`src/rtl/ahb_burst_master.sv`:
```
// AHB-Lite INCR burst initiator for the DDR3 bridge slave port.
// Turns client command/write-data streams into pipelined bursts and returns read data in order.
module ahb_burst_master #(
    parameter int ADDR_W = 32,
    parameter int DATA_W = 32,
    parameter int LEN_W  = 4
) (
    input  logic              HCLK,
    input  logic              HRESETn,
    input  logic              init_done,
    input  logic              cmd_valid,
    output logic              cmd_ready,
    input  logic              cmd_write,
    input  logic [ADDR_W-1:0] cmd_addr,
    input  logic [LEN_W-1:0]  cmd_len,
    input  logic              wd_valid,
    output logic              wd_ready,
    input  logic [DATA_W-1:0] wd_data,
    output logic              rd_valid,
    output logic [DATA_W-1:0] rd_data,
    output logic              done,
    output logic              err,
    output logic [1:0]        HTRANS,
    output logic [ADDR_W-1:0] HADDR,
    output logic              HWRITE,
    output logic [2:0]        HSIZE,
    output logic [2:0]        HBURST,
    output logic [DATA_W-1:0] HWDATA,
    input  logic              HREADY,
    input  logic [1:0]        HRESP,
    input  logic [DATA_W-1:0] HRDATA
);

    // state      | meaning
    // S_WAIT_INIT| bus idle until DDR3 init completes (entered only from reset)
    // S_IDLE     | ready for a command
    // S_ISSUE    | presenting address phases of the burst
    // S_DRAIN    | all addresses accepted, waiting on the last data phase
    // S_ERR      | second cycle of an ERROR response, bus forced IDLE
    // S_DONE     | done/err pulse visible, cmd_ready still low
    typedef enum logic [2:0] {
        S_WAIT_INIT,
        S_IDLE,
        S_ISSUE,
        S_DRAIN,
        S_ERR,
        S_DONE
    } state_t;

    localparam logic [1:0] TR_IDLE   = 2'b00;
    localparam logic [1:0] TR_BUSY   = 2'b01;
    localparam logic [1:0] TR_NONSEQ = 2'b10;
    localparam logic [1:0] TR_SEQ    = 2'b11;
    localparam logic [1:0] RESP_ERR  = 2'b01;

    state_t              state_q, state_d;
    logic [ADDR_W-1:0]   addr_q, addr_d;
    logic [LEN_W:0]      rem_q, rem_d;
    logic                first_q, first_d;
    logic                write_q, write_d;
    logic                dp_q, dp_d;
    logic [DATA_W-1:0]   hwdata_q, hwdata_d;
    logic                rd_valid_q, rd_valid_d;
    logic [DATA_W-1:0]   rd_data_q, rd_data_d;
    logic                done_q, done_d;
    logic                err_q, err_d;

    logic                beat_rdy;
    logic                seq_ok;
    logic                resp_err;
    logic [1:0]          htrans_c;
    logic                cmd_ready_c;
    logic                wd_ready_c;

    always_ff @(posedge HCLK or negedge HRESETn) begin
        if (!HRESETn) begin
            state_q    <= S_WAIT_INIT;
            addr_q     <= '0;
            rem_q      <= '0;
            first_q    <= 1'b0;
            write_q    <= 1'b0;
            dp_q       <= 1'b0;
            hwdata_q   <= '0;
            rd_valid_q <= 1'b0;
            rd_data_q  <= '0;
            done_q     <= 1'b0;
            err_q      <= 1'b0;
        end else begin
            state_q    <= state_d;
            addr_q     <= addr_d;
            rem_q      <= rem_d;
            first_q    <= first_d;
            write_q    <= write_d;
            dp_q       <= dp_d;
            hwdata_q   <= hwdata_d;
            rd_valid_q <= rd_valid_d;
            rd_data_q  <= rd_data_d;
            done_q     <= done_d;
            err_q      <= err_d;
        end
    end

    // A beat may go out unless it is a write whose data word has not arrived yet.
    assign beat_rdy = !write_q || wd_valid;
    // Crossing into a new 1 KB page restarts the burst with NONSEQ.
    assign seq_ok   = !first_q && (addr_q[9:0] != 10'd0);
    assign resp_err = dp_q && !HREADY && (HRESP == RESP_ERR);

    always_comb begin
        state_d     = state_q;
        addr_d      = addr_q;
        rem_d       = rem_q;
        first_d     = first_q;
        write_d     = write_q;
        dp_d        = dp_q;
        hwdata_d    = hwdata_q;
        rd_valid_d  = 1'b0;
        rd_data_d   = rd_data_q;
        done_d      = 1'b0;
        err_d       = 1'b0;
        htrans_c    = TR_IDLE;
        cmd_ready_c = 1'b0;
        wd_ready_c  = 1'b0;

        case (state_q)
            S_WAIT_INIT: begin
                if (init_done) begin
                    state_d = S_IDLE;
                end
            end

            S_IDLE: begin
                cmd_ready_c = 1'b1;
                if (cmd_valid) begin
                    addr_d  = cmd_addr & ~ADDR_W'(3);
                    rem_d   = {1'b0, cmd_len} + (LEN_W + 1)'(1);
                    write_d = cmd_write;
                    first_d = 1'b1;
                    dp_d    = 1'b0;
                    state_d = S_ISSUE;
                end
            end

            S_ISSUE: begin
                if (beat_rdy) begin
                    htrans_c = seq_ok ? TR_SEQ : TR_NONSEQ;
                end else begin
                    htrans_c = first_q ? TR_IDLE : TR_BUSY;
                end
                wd_ready_c = write_q && wd_valid && HREADY;

                if (resp_err) begin
                    state_d = S_ERR;
                end else if (HREADY) begin
                    if (dp_q && !write_q) begin
                        rd_valid_d = 1'b1;
                        rd_data_d  = HRDATA;
                    end
                    dp_d = beat_rdy;
                    if (beat_rdy) begin
                        addr_d  = addr_q + ADDR_W'(4);
                        rem_d   = rem_q - (LEN_W + 1)'(1);
                        first_d = 1'b0;
                        if (write_q) begin
                            hwdata_d = wd_data;
                        end
                        if (rem_q == (LEN_W + 1)'(1)) begin
                            state_d = S_DRAIN;
                        end
                    end
                end
            end

            S_DRAIN: begin
                if (resp_err) begin
                    state_d = S_ERR;
                end else if (HREADY) begin
                    if (!write_q) begin
                        rd_valid_d = 1'b1;
                        rd_data_d  = HRDATA;
                    end
                    dp_d    = 1'b0;
                    done_d  = 1'b1;
                    state_d = S_DONE;
                end
            end

            S_ERR: begin
                if (HREADY) begin
                    dp_d    = 1'b0;
                    done_d  = 1'b1;
                    err_d   = 1'b1;
                    state_d = S_DONE;
                end
            end

            S_DONE: begin
                state_d = S_IDLE;
            end

            default: begin
                state_d = S_WAIT_INIT;
            end
        endcase
    end

    assign HTRANS    = htrans_c;
    assign HADDR     = addr_q;
    assign HWRITE    = write_q;
    assign HSIZE     = 3'b010;
    assign HBURST    = 3'b001;
    assign HWDATA    = hwdata_q;
    assign cmd_ready = cmd_ready_c;
    assign wd_ready  = wd_ready_c;
    assign rd_valid  = rd_valid_q;
    assign rd_data   = rd_data_q;
    assign done      = done_q;
    assign err       = err_q;

endmodule

```
`config.mk`:
```
export PLATFORM = asap7
export DESIGN_NAME = ahb_burst_master
export DESIGN_NICKNAME = d
export VERILOG_FILES = /design/src/rtl/ahb_burst_master.sv
export SDC_FILE = /design/constraint.sdc
export NUM_CORES = 1
export LEC_CHECK = 0
export BUFFER_PORTS_ARGS = -buffer_cell BUFx4_ASAP7_75t_R
export CAP_MARGIN = 20
export CORE_MARGIN = 1.2
export CORE_UTILIZATION = 44
export CORNER = TC
export DETAILED_ROUTE_END_ITERATION = 10
export HOLD_SLACK_MARGIN = 6.0
export MAX_ROUTING_LAYER = M5
export PLACE_DENSITY = 0.78
export REMOVE_ABC_BUFFERS = 1
export SYNTH_ARGS = -nofsm -noshare
export SYNTH_HDL_FRONTEND = slang
export SYNTH_SLANG_ARGS = --single-unit
```
`constraint.sdc`:
```
# times in ps, capacitances in fF
create_clock -name HCLK -period 350 [get_ports HCLK]
set_input_delay 35 -clock HCLK [delete_from_list [all_inputs] [get_ports HCLK]]
set_output_delay 35 -clock HCLK [all_outputs]
set_load 2 [all_outputs]
```
# [After elaboration in Yosys (flattened, before gate mapping)]
# Index checks and enable logic that the tools add are counted.
[classes] shift=0 multipliers=0 n_bitwise=1 magnitude_cmp=0 n_addsub=3 div_mod_pow=0 muxes=54 n_eq_ne=19 n_reduce_logical=21
[ops] operator="32-bit two-way mux" n=10
[ops] operator="32-bit one-hot mux with 2 select lines" n=2
[ops] operator="32-bit by 3-bit adder with 32-bit output, second input constant" n=1
[ops] operator="3-bit two-way mux" n=8
[ops] operator="1-bit two-way mux" n=22
[ops] operator="5-bit two-way mux" n=4
[ops] operator="5-bit AND reduction" n=4
[ops] operator="2-bit inequality test, second input constant" n=9
[ops] operator="3-bit one-hot mux with 6 select lines" n=1
[ops] operator="5-bit one-hot mux with 2 select lines" n=1
[ops] operator="10-bit nonzero test" n=1
[ops] operator="3-bit inequality test, second input constant" n=3
[ops] operator="7-bit AND reduction" n=1
[ops] operator="3-bit by 2-bit equality test with 1-bit output, second input constant" n=2
[ops] operator="3-bit equality test, second input constant" n=2
[ops] operator="1-bit logical AND" n=6
[ops] operator="1-bit one-hot mux with 2 select lines" n=3
[ops] operator="4-bit by 1-bit adder with 5-bit output, second input constant" n=1
[ops] operator="5-bit by 1-bit equality test with 1-bit output, second input constant" n=1
[ops] operator="5-bit by 1-bit subtractor with 5-bit output, second input constant" n=1
[ops] operator="2-bit two-way mux" n=2
[ops] operator="1-bit one-hot mux with 4 select lines" n=1
[ops] operator="2-bit nonzero test" n=2
[ops] operator="4-bit nonzero test" n=1
[ops] operator="other kinds (7)" n=9
[totals] memories=0 ff_bits=110 ram_bits=0 out_inout_bits=110 latchBits=0 elab_cells=109 romBits=0

# [Depth between registers and ports, before layout]
# Gate-level depths: netlist of run 1.
[depth] word_depth=6 depth_mapped=8

# [Least setup slack after synthesis of run 1]
# OpenSTA, ideal clock, no wires.
[synth_path] path_kind="reg-to-output" from="register state_q[0]" to="output port HTRANS[1]" required_ps=315.0 path_buffers=5 setup_slack_ps=25.3 path_stages_with_launch=9 t_arrival_ps=289.7 path_cell_list="DFFASRHQNx1 -> BUFx2 -> NAND2x1 -> NOR2x1 -> BUFx2 -> BUFx2 -> BUFx2 -> AND2x2 -> BUFx2"
[synth_between] elab_chain_cells=2
[synth_rtl] item="start: declaration" line_no="56" source="state_t state_q, state_d;"
[synth_rtl] item="start signal: assignment" line_no="89" source="state_q <= state_d;"
[synth_rtl] item="3-bit by 2-bit equality test with 1-bit output" line_no="125" source="case (state_q)"
[synth_rtl] item="2-bit two-way mux" line_no="125"
[synth_rtl] item="end: declaration" line_no="23" source="output logic [1:0] HTRANS,"
# Every way passes these cells.

# [Worst setup path after layout of run 1]
[layout_path] from="register state_q[2]" to="output port wd_ready"
[layout_between] elab_chain_cells=2
[layout_rtl] item="3-bit by 2-bit equality test with 1-bit output" line_no="125"
[layout_rtl] item="1-bit two-way mux" line_no="125"
[layout_rtl] item="end: declaration" line_no="17" source="output logic wd_ready,"
# Every way passes these cells.

==> results of run 1 <==
## cells in the mapped netlist (15+ instances only)
cell type    number
AND3x1           18
AO21x1           99
AND2x2           41
OA21x2           20
OAI21x1          15
OR3x1            35
DFFASRHQNx1     108
OR4x1            15
NOR2x1           40
BUFx2            41
AOI22x1          15
INVx1           115
## how the worst min path moves through the flow
stage            startpoint         end  slack [ps]  depth (start not counted)
2_1_floorplan       HRESETn   HADDR[10]          14                          0
5_1_grt           HRDATA[2]  rd_data[2]           6                          3
6_report       cmd_addr[23]   HADDR[23]           8                          4
3_5_place_dp        HRESETn  HWDATA[13]          58                          1
3_3_place_gp        HRESETn  HWDATA[13]          58                          1
4_1_cts        cmd_addr[19]   HADDR[19]           6                          4
## metal layers
metal / wire (um) / share of wire (%)
M7: 0 / 0
M6: 0 / 0
M5: 107 / 4.3
M4: 345 / 14
M3: 1170 / 47
M2: 873 / 35
## cell type report
class,count,area share [%]
tie cells,116,3.93
flip-flops and latches,108,31.7
clock inverters,6,0.700
multi-input cells,370,28.1
clock buffers,10,0.767
repair buffers,408,28.5
inverters,116,3.94
well taps,102,2.30
## timing repair
item / 4_1_cts / 5_1_grt
endpoints found under the setup margin: 3 / 3
gates cloned: 0 / 1
hold buffers: 132 / 25
endpoints found under the hold margin: 125 / 25
gates resized for setup: 3 / 2
setup buffers: 7 / 2
pin swaps: 1 / 2
## power groups by stage
stage | logic (W) | registers, W | clock network, W
floorplan | 0.000723 | 0.000754 | 0
global placement | 0.00120 | 0.000734 | 0
finish | 0.00129 | 0.000725 | 0.000198
global route | 0.00134 | 0.000735 | 0.000211
CTS | 0.00126 | 0.000720 | 0.000200
detailed placement | 0.00121 | 0.000736 | 0
## flip-flops by register name, indices dropped and copies added (netlist names)
signal and flops:
rd_data 32, rd_valid 1, rem_q 5, first_q 1, done 1, HWRITE 1
err 1, HWDATA 32, state_q 3, HADDR 30, dp_q 1
## cell families after synthesis
| kind of cell | count (synthesis) |
|---|---|
| compound gates | 178 |
| xor+xnor | 2 |
| buf+inv | 164 |
| flops | 108 |
| other cells | 2 |
| simple gates | 190 |
## stage by stage
| stage | setup TNS (ps) | setup WS, ps |
|---|---|---|
| 2_1_floorplan | -9097 | -120 |
| 3_3_place_gp | 0 | 31.0 |
| 3_5_place_dp | 0 | 28.2 |
| 4_1_cts | 0 | 5.10 |
| 5_1_grt | 0 | 1.64 |
| 6_report | 0 | 14.8 |
## worst register-to-register path, stage delays in order, from the launching register on
cell and delay [ps]:
DFFASRHQNx1 77, OR4x1 48, OR3x2 62, OR3x1 54
OR5x1 49, OA211x2 38
==> summary.txt, run 1 <==
Placement
  – Placed cell count: 1053
  – Post-DP HPWL: between 1.5 and 2 mm
  – Placer Congestion: a little over 0.6
  – Post-DP Area: 115 um2
  – Port Buf Inserts: approximately 210

Pwr
  – Pleak: 98.8 nW
  – Net Sw Frac: between 30% and 40%
  – VDD IR max: between 3 and 4 mV
  – Tot Pwr: roughly 0.0022 W
  – Net switching power: about 0.00085 W
  – Combinational Power Share: 58.2%
  – Power density cells: 17100 nW/um2
  – Clock share of power: around 9%
  – Internal: around 0.0014 W
  – Reg power frac: 32.8%

Critical path
  – CP peak stage delay: 69 ps
  – WP data required: 315 ps
  – R2R depth: 5
  – Critical R2R Launch: HADDR[7]
  – CP Buf/Inv Count: 3
  – Flop-to-flop setup slack: around 18 ps
  – Crit-path slowest cell: DFFASRHQNx1
  – Reg-to-reg endpoint: HADDR[31]
  – CP Capture Type: output pin
  – Crit Path Class: reg2out
  – CP Capture Point: wd_ready
  – Top delay family on crit path: simple AND/OR/NAND/NOR gates
  – CP startpoint kind: flop
  – Cells along the critical path: NAND2x1 -> BUFx3 -> OR2x2 -> OR4x2 -> INVx2 -> BUFx4f
  – Crit path depth: 6
  – WP data arrival: 300 ps
  – CP startpoint: state_q[2]
  – Maximum fanout along the worst path: 7

Cells and area
  – P&R area growth vs syn: 50.0%
  – Fin util: between 60% and 70%
  – Multi-input gate area: 36.3 um2
  – Commonest non-fill, non-tap cell in the layout: BUFx4
  – Post-route design area: 129 um2
  – Diodes inserted: 0
  – Storage element area: between 40 and 50 um2
  – Post-Layout Cell Count: approximately 1200
  – Fillers: ~930
  – Final Net Count: around 1200
  – Most frequent cells in the layout: BUFx4, BUFx2, INVx1
  – Share of layout cells above drive strength 1: 45.1%

Yosys
  – Post-synth top area share: a little under half
  – Synthesis-stage register bit count: roughly 110
  – Post-synth top area cell: DFFASRHQNx1
  – Synthesized area: 86.1 um2
  – Synth async-reset ratio: 100%
  – Area contributors post-synth: DFFASRHQNx1, AO21x1, INVx1, AND2x2, NOR2x1
  – Adder-cell share of the synthesized area: 0%
  – Sequential fraction of the synthesis area: a little under half
  – Most used DFF post-synth: DFFASRHQNx1
  – Combinational family with the most area after synthesis: compound AO/OA/AOI/OAI gates
  – Simple-Gate Fraction of Synth Area: between 20 and 25%
  – Post-synthesis xor/xnor area fraction: less than 1%
  – Complex-gate fraction of the synthesized area: between 20% and 30%
  – Post-synth cell types: 34
  – Mean Syn Cell Area: between 0.1 and 0.15 um2
  – Syn Inst Count: 644
  – Ys Warns: 1

Global routing
  – Busiest grt layer: M2
  – Grt total ovfl: 0
  – Pin count of the biggest net entering global routing: between 60 and 70
  – Total global-route track usage: ~13%
  – Vias in the first global route: a little over 7000
  – M2 usage: between 20% and 30%
  – M4 usage in global routing: 3.44%
  – First-pass GRT wire length: ~3.6 mm
  – Global routing usage on M3: between 10% and 20%

STA
  – Slew headroom: 38.7%
  – Final setup violating endpoints: 0
  – Clock Skews: 6.06 ps
  – Final Critical Period: around 340 ps
  – WHS: ~8.4 ps
  – Worst-Margin Slew: roughly 200 ps
  – Unrepaired setup endpoints after global routing: false
  – Fin. max-slew vios: 0
  – Fin crit share: 95.8%
  – Max Clock Freq: between 2000 and 3000 MHz
  – Final hold vios: 0

Floorplan
  – Initial Util: between 40% and 50%
  – Rows: 51
  – Core area: ~190 um2
  – Io pins: between 200 and 250
  – Die height: approximately 16 um
  – Full die area: 269 um2
  – Die Wd: around 16 um

Route
  – Vias: just under 8000
  – Drt pass-1 iters: 4
  – Routed len/inst: roughly 2.0 um
  – Vias per cell: 6.44
  – Antenna Nets Post-Route: 0
  – Initial detailed-routing violation count: 224
  – Drc violations: 0
  – Final wirelength: 2.50 mm

Clocking
  – Root buffer cell: BUFx4
  – Sink Count: between 100 and 150
  – Clock transition at the registers of the reported paths: about 34 ps
  – CTS max path bufs: 2
  – CTS buffer count: 9
  – CTS tree: built
  – Clock Latency Late Sink: 69 ps
  – H-tree Lvls: 3

Outcome
  – Status: complete, no violations

Hold path
  – Hold Crit Class: in2reg

Run
  – Max-cap violations: 0
Note: power is estimated with default switching activity, not from simulation.
==> inputs of run 2 (changes only) <==
CORE_ASPECT_RATIO = 1.1   (was not set)
TNS_END_PERCENT = 1   (was not set)
==> run 2 against run 1 <==
Critical path depth unchanged. Sequential power is 0.7% higher. Combinational power hardly changed. First-iteration DRC count shrank 6.3%. Register-to-register slack gained 7 ps. Wire length down 4.4%. Non-clock buffer count fell by 18. Worst hold slack better by 0.78 ps. Power shrank 0.50%. Flip-flop and latch count unchanged. Critical endpoint is now HTRANS[0].
==> summary.txt, run 2 (synthesized netlist as in run 1, its figures left out) <==
Hold path
  – Hold Crit Class: in2reg

Clocking
  – Clock transition at the registers of the reported paths: 32 ps
  – CTS buffer count: 9
  – CTS max path bufs: 2
  – Sink Count: roughly 110
  – CTS tree: built
  – Clock Latency Late Sink: 68 ps
  – H-tree Lvls: 3
  – Root buffer cell: BUFx4

Floorplan
  – Die height: approximately 17 um
  – Die Wd: 15.7 um
  – Initial Util: between 40 and 50%
  – Full die area: around 270 um2
  – Core area: around 190 um2
  – Rows: 53
  – Io pins: 219

Route
  – Final wirelength: around 2.4 mm
  – Routed len/inst: about 2 um
  – Antenna Nets Post-Route: 0
  – Initial detailed-routing violation count: between 200 and 250
  – M2 Wirelength: between 800 and 900 um
  – M4 routed WL: roughly 320 um
  – M3 WL: between 1 and 1.5 mm
  – Drt pass-1 iters: 4
  – Drc violations: 0
  – Vias: 7767
  – Vias per cell: around 6.4

Critical path
  – CP startpoint kind: flop
  – Cell mode on critical path: AND5x1
  – CP peak stage delay: ~66 ps
  – WP data required: between 300 and 400 ps
  – Top delay family on crit path: simple AND/OR/NAND/NOR gates
  – CP Capture Type: output pin
  – CP Buf/Inv Count: 2
  – Crit-path slowest cell: DFFASRHQNx1
  – Cells along the critical path: OR2x2 -> AND5x1 -> AND5x1 -> INVx1 -> AND3x1 -> BUFx4
  – Crit Path Class: reg2out
  – Maximum fanout along the worst path: 3
  – WP data arrival: roughly 300 ps

Cells and area
  – Storage element area: 40.9 um2
  – P&R area growth vs syn: 48.9%
  – Most frequent cells in the layout: BUFx4, BUFx2, INVx1
  – Fillers: between 800 and 900
  – Share of layout cells above drive strength 1: 44.2%
  – Multi-input gate area: 36.4 um2
  – Final Net Count: about 1200
  – Post-Layout Cell Count: ~1200
  – Diodes inserted: 0
  – Commonest non-fill, non-tap cell in the layout: BUFx4

Global routing
  – Grt total ovfl: 0
  – First-pass GRT wire length: around 3.5 mm
  – Total global-route track usage: 13.3%
  – Pin count of the biggest net entering global routing: 66
  – Vias in the first global route: around 7100

STA
  – Fin crit share: between 90% and 100%
  – Final Critical Period: 337 ps
  – Unrepaired setup endpoints after global routing: false
  – Slew headroom: between 50 and 60%
  – Worst-Margin Slew: about 140 ps
  – Final setup violating endpoints: 0
  – Clock Skews: around 5.4 ps
  – Final hold vios: 0
  – Max Clock Freq: 2960 MHz
  – Fin. max-slew vios: 0
  – Setup TNS: 0 ps

Placement
  – Port Buf Inserts: around 210
  – Placer Congestion: approximately 0.6
  – Placed cell count: around 1100
  – Post-DP HPWL: 1.61 mm

Pwr
  – Power density cells: 17100 nW/um2
  – VDD IR max: around 4.2 mV
  – Pleak: 98.3 nW

Run
  – Max-cap violations: 0

Outcome
  – Status: complete, no violations
-- run 2: worst paths after layout --
check	to	slack, ps	cells after the start	from
max reg2reg	HADDR[31]	25	5	HADDR[12]
max	HTRANS[0]	13	6	HWRITE
min reg2reg	HADDR[12]	63	1	HADDR[12]
min in group asynchronous	HWDATA[26]	9	3	HRESETn
max in group asynchronous	HADDR[16]	240	4	HRESETn
min	HADDR[5]	9	4	cmd_addr[5]
-- run 2: report_power, final --
part	internal [W]	total, W	switching (W)	leakage, nW
clock	0.0000775	0.000208	0.000131	2.26
sequential	0.000603	0.000730	0.000127	18.5
combinational	0.000682	0.00126	0.000577	77.6
total	0.00136	0.00220	0.000835	98.3
-- run 2: repair_timing --
item / in CTS / in global routing
hold endpoints to repair: 137 / 26
hold buffers: 113 / 26
setup endpoints to repair: 3 / 3
pin swaps: 0 / 1
gates resized for setup: 4 / 3
setup buffers: 2 / 10
cloned: 0 / 1
-- run 2: stage by stage --
step / total power [W] / util, % / area (um2) / setup slack (ps) / hold WS, ps
floorplan: 0.00148 / - / 87.4 / -120 / 13.8
global placement: 0.00193 / 60.4 / 115 / 37.2 / 64.2
detailed placement: 0.00194 / 60.4 / 115 / 36.0 / 65.0
CTS: 0.00217 / 65.9 / 125 / -0.960 / 6.01
global route: 0.00228 / 67.4 / 128 / 0.630 / 5.53
finish: 0.00220 / 67.4 / 128 / 12.5 / 9.17
-- run 2: cell type report --
class / count / area share [%]
Tap cell: 106 / 2.41
Clock buffer: 11 / 1.01
Timing Repair inverter: 1 / 0.0341
Clock inverter: 5 / 0.569
Multi-Input combinational cell: 370 / 28.4
Tie cell: 116 / 3.96
Timing Repair Buffer: 390 / 27.7
Sequential cell: 108 / 31.9
Inverter: 116 / 3.98
-- run 2: worst reg2reg max path, stage delays in order (launching register included) --
cell         delay (ps)
DFFASRHQNx1          78
OR4x1                48
OR3x2                56
OR3x1                52
OR5x1                48
OA211x2              38
-- run 2: metal layers --
metal | GRT usage [%] | vias up | share of wire (%)
M7 | - | - | 0
M6 | - | 0 | 0
M5 | 3.14 | 0 | 4.2
M4 | 3.02 | 104 | 14
M3 | 19.5 | 645 | 48
M2 | 24.6 | 4073 | 35
M1 | - | 2945 | -
==> inputs of run 3 (changes only) <==
CORE_MARGIN = not set   (was 1.2)
clock period = 390 ps   (was 350 ps; I/O delays follow)
==> run 3 against run 2 <==
Utilization shrank 4.4 points. Global-route usage shrank 0.39 points. Largest power group unchanged. Critical path depth is the same. Non-clock buffer count shrank 70. Wire length shrank 11%. Register-to-register slack gained 22 ps.
==> summary.txt, run 3 (synthesized netlist as in run 1, its figures left out) <==
Outcome
  – Status: complete, no violations

STA
  – Fin crit share: a little over nine tenths
  – Unrepaired setup endpoints after global routing: false
  – Slew headroom: a little over a third
  – Setup ws final: between 15 and 20 ps
  – Final Critical Period: 373 ps
  – Clock Skews: around 5.2 ps
  – Fin. max-slew vios: 0
  – Final hold vios: 0
  – Worst-Margin Slew: 205 ps
  – Max Clock Freq: approximately 2700 MHz
  – Final setup violating endpoints: 0

Clocking
  – CTS max path bufs: 2
  – Clock Latency Late Sink: between 60 and 70 ps
  – Root buffer cell: BUFx4
  – Sink Count: about 110
  – Clock transition at the registers of the reported paths: 33 ps
  – CTS buffer count: 9
  – H-tree Lvls: 3
  – CTS tree: built

Cells and area
  – Share of layout cells above drive strength 1: roughly two fifths
  – Fillers: 1014
  – Commonest non-fill, non-tap cell in the layout: BUFx4
  – Fin util: 63.1%
  – Most frequent cells in the layout: BUFx4, INVx1, TIEHIx1
  – Final Net Count: around 1200
  – Diodes inserted: 0
  – Storage element area: 40.9 um2
  – P&R area growth vs syn: 41.9%
  – Multi-input gate area: about 36 um2

Pwr
  – Combinational Power Share: 55.6%
  – Internal: approximately 0.0012 W
  – Reg power frac: a little over a third
  – Clock share of power: around 9.0%
  – Net switching power: 0.000725 W
  – Power density cells: about 16000 nW/um2
  – VDD IR max: around 3.7 mV
  – Net Sw Frac: a little under two fifths
  – Pleak: 91.2 nW

Critical path
  – WP data arrival: around 330 ps
  – CP Capture Type: output pin
  – WP data required: approximately 350 ps
  – Maximum fanout along the worst path: 19
  – Crit Path Class: reg2out
  – CP startpoint kind: flop

Hold path
  – Hold Crit Class: in2reg

Placement
  – Placer Congestion: about 0.63
  – Port Buf Inserts: 208
  – Pre-CTS WS: 50.3 ps
  – Post-DP HPWL: approximately 1.5 mm

Route
  – Antenna Nets Post-Route: 0
  – Drt pass-1 iters: 4
  – Vias per cell: ~6.2
  – Final wirelength: between 2 and 2.5 mm
  – Vias: around 7200
  – Drc violations: 0
  – Routed len/inst: roughly 1.8 um
  – Initial detailed-routing violation count: roughly 130

Floorplan
  – Core area: approximately 190 um2
  – Io pins: roughly 220
  – Die height: 16.7 um
  – Die Wd: between 15 and 20 um
  – Initial Util: between 40 and 50%
  – Full die area: 256 um2
  – Rows: between 50 and 60

Global routing
  – Pin count of the biggest net entering global routing: just under 80
  – Total global-route track usage: about 13%
  – First-pass GRT wire length: around 3.3 mm
  – Grt total ovfl: 0
  – Vias in the first global route: around 6700

Run
  – Max-cap violations: 0
-- run 3: power groups by stage --
| stage | sequential, W | clock, W | combinational [W] |
|---|---|---|---|
| 3_3_place_gp | 0.000681 | 0 | 0.00103 |
| 3_5_place_dp | 0.000685 | 0 | 0.00103 |
| 4_1_cts | 0.000671 | 0.000173 | 0.00106 |
| 2_1_floorplan | 0.000677 | 0 | 0.000649 |
| 6_report | 0.000672 | 0.000170 | 0.00106 |
| 5_1_grt | 0.000682 | 0.000181 | 0.00110 |
-- run 3: final timing paths --
check,startpoint,to,slack [ps],cells after the start
worst max-delay path,state_q[2],wd_ready,17,6
worst min-delay path,wd_data[28],HWDATA[28],10,3
worst max register to register,HADDR[3],HADDR[31],47,5
worst min register to register,HADDR[29],HADDR[29],64,1
max in group asynchronous,HRESETn,rd_data[22],242,3
min in group asynchronous,HRESETn,HWDATA[3],17,2
-- run 3: critical path: stages (launching register included) --
cell         delay (ps)
DFFASRHQNx1          75
NAND2x1              17
BUFx3                26
OR2x2                26
OR4x1                48
INVx3                30
BUFx4                38
-- run 3: area by class of cell --
type	instances	area share, %
sequential	108	33.5
tie	116	4.15
inverter	116	4.18
multi-input combinational	370	29.7
clock buffer	10	0.811
timing repair buffer	320	24.6
tap	108	2.58
clock inverter	6	0.489
-- run 3: per-layer routing --
metal,track usage (%),wire (um),up-vias,share of wire (%)
M4,3.00,250,113,12
M5,3.02,85,0,4.0
M2,23.7,783,3812,37
M6,-,0,0,0
M1,-,-,2803,-
M3,19.1,1010,479,47
M7,-,0,-,0
-- run 3: repair_timing --
action                     4_1_cts  5_1_grt
setup endpoints to repair        1        1
hold endpoints to repair        86       15
setup buffers                    1        0
hold buffers                    76       15
resized for setup                0        1
-- run 3: metrics by stage --
stage / cell area [um2] / cells / TNS, ps / hold WS, ps / power [W]
after global routing: 122 / 1154 / 0 / 6.09 / 0.00197
after CTS: 121 / 1139 / 0 / 7.48 / 0.00190
after detailed placement: 114 / 1046 / 0 / 64.0 / 0.00172
final: 122 / 1154 / 0 / 10.1 / 0.00190
after global placement: 114 / 1046 / 0 / 65.0 / 0.00171
after floorplan: 87.4 / 710 / -4926 / 17.8 / 0.00133
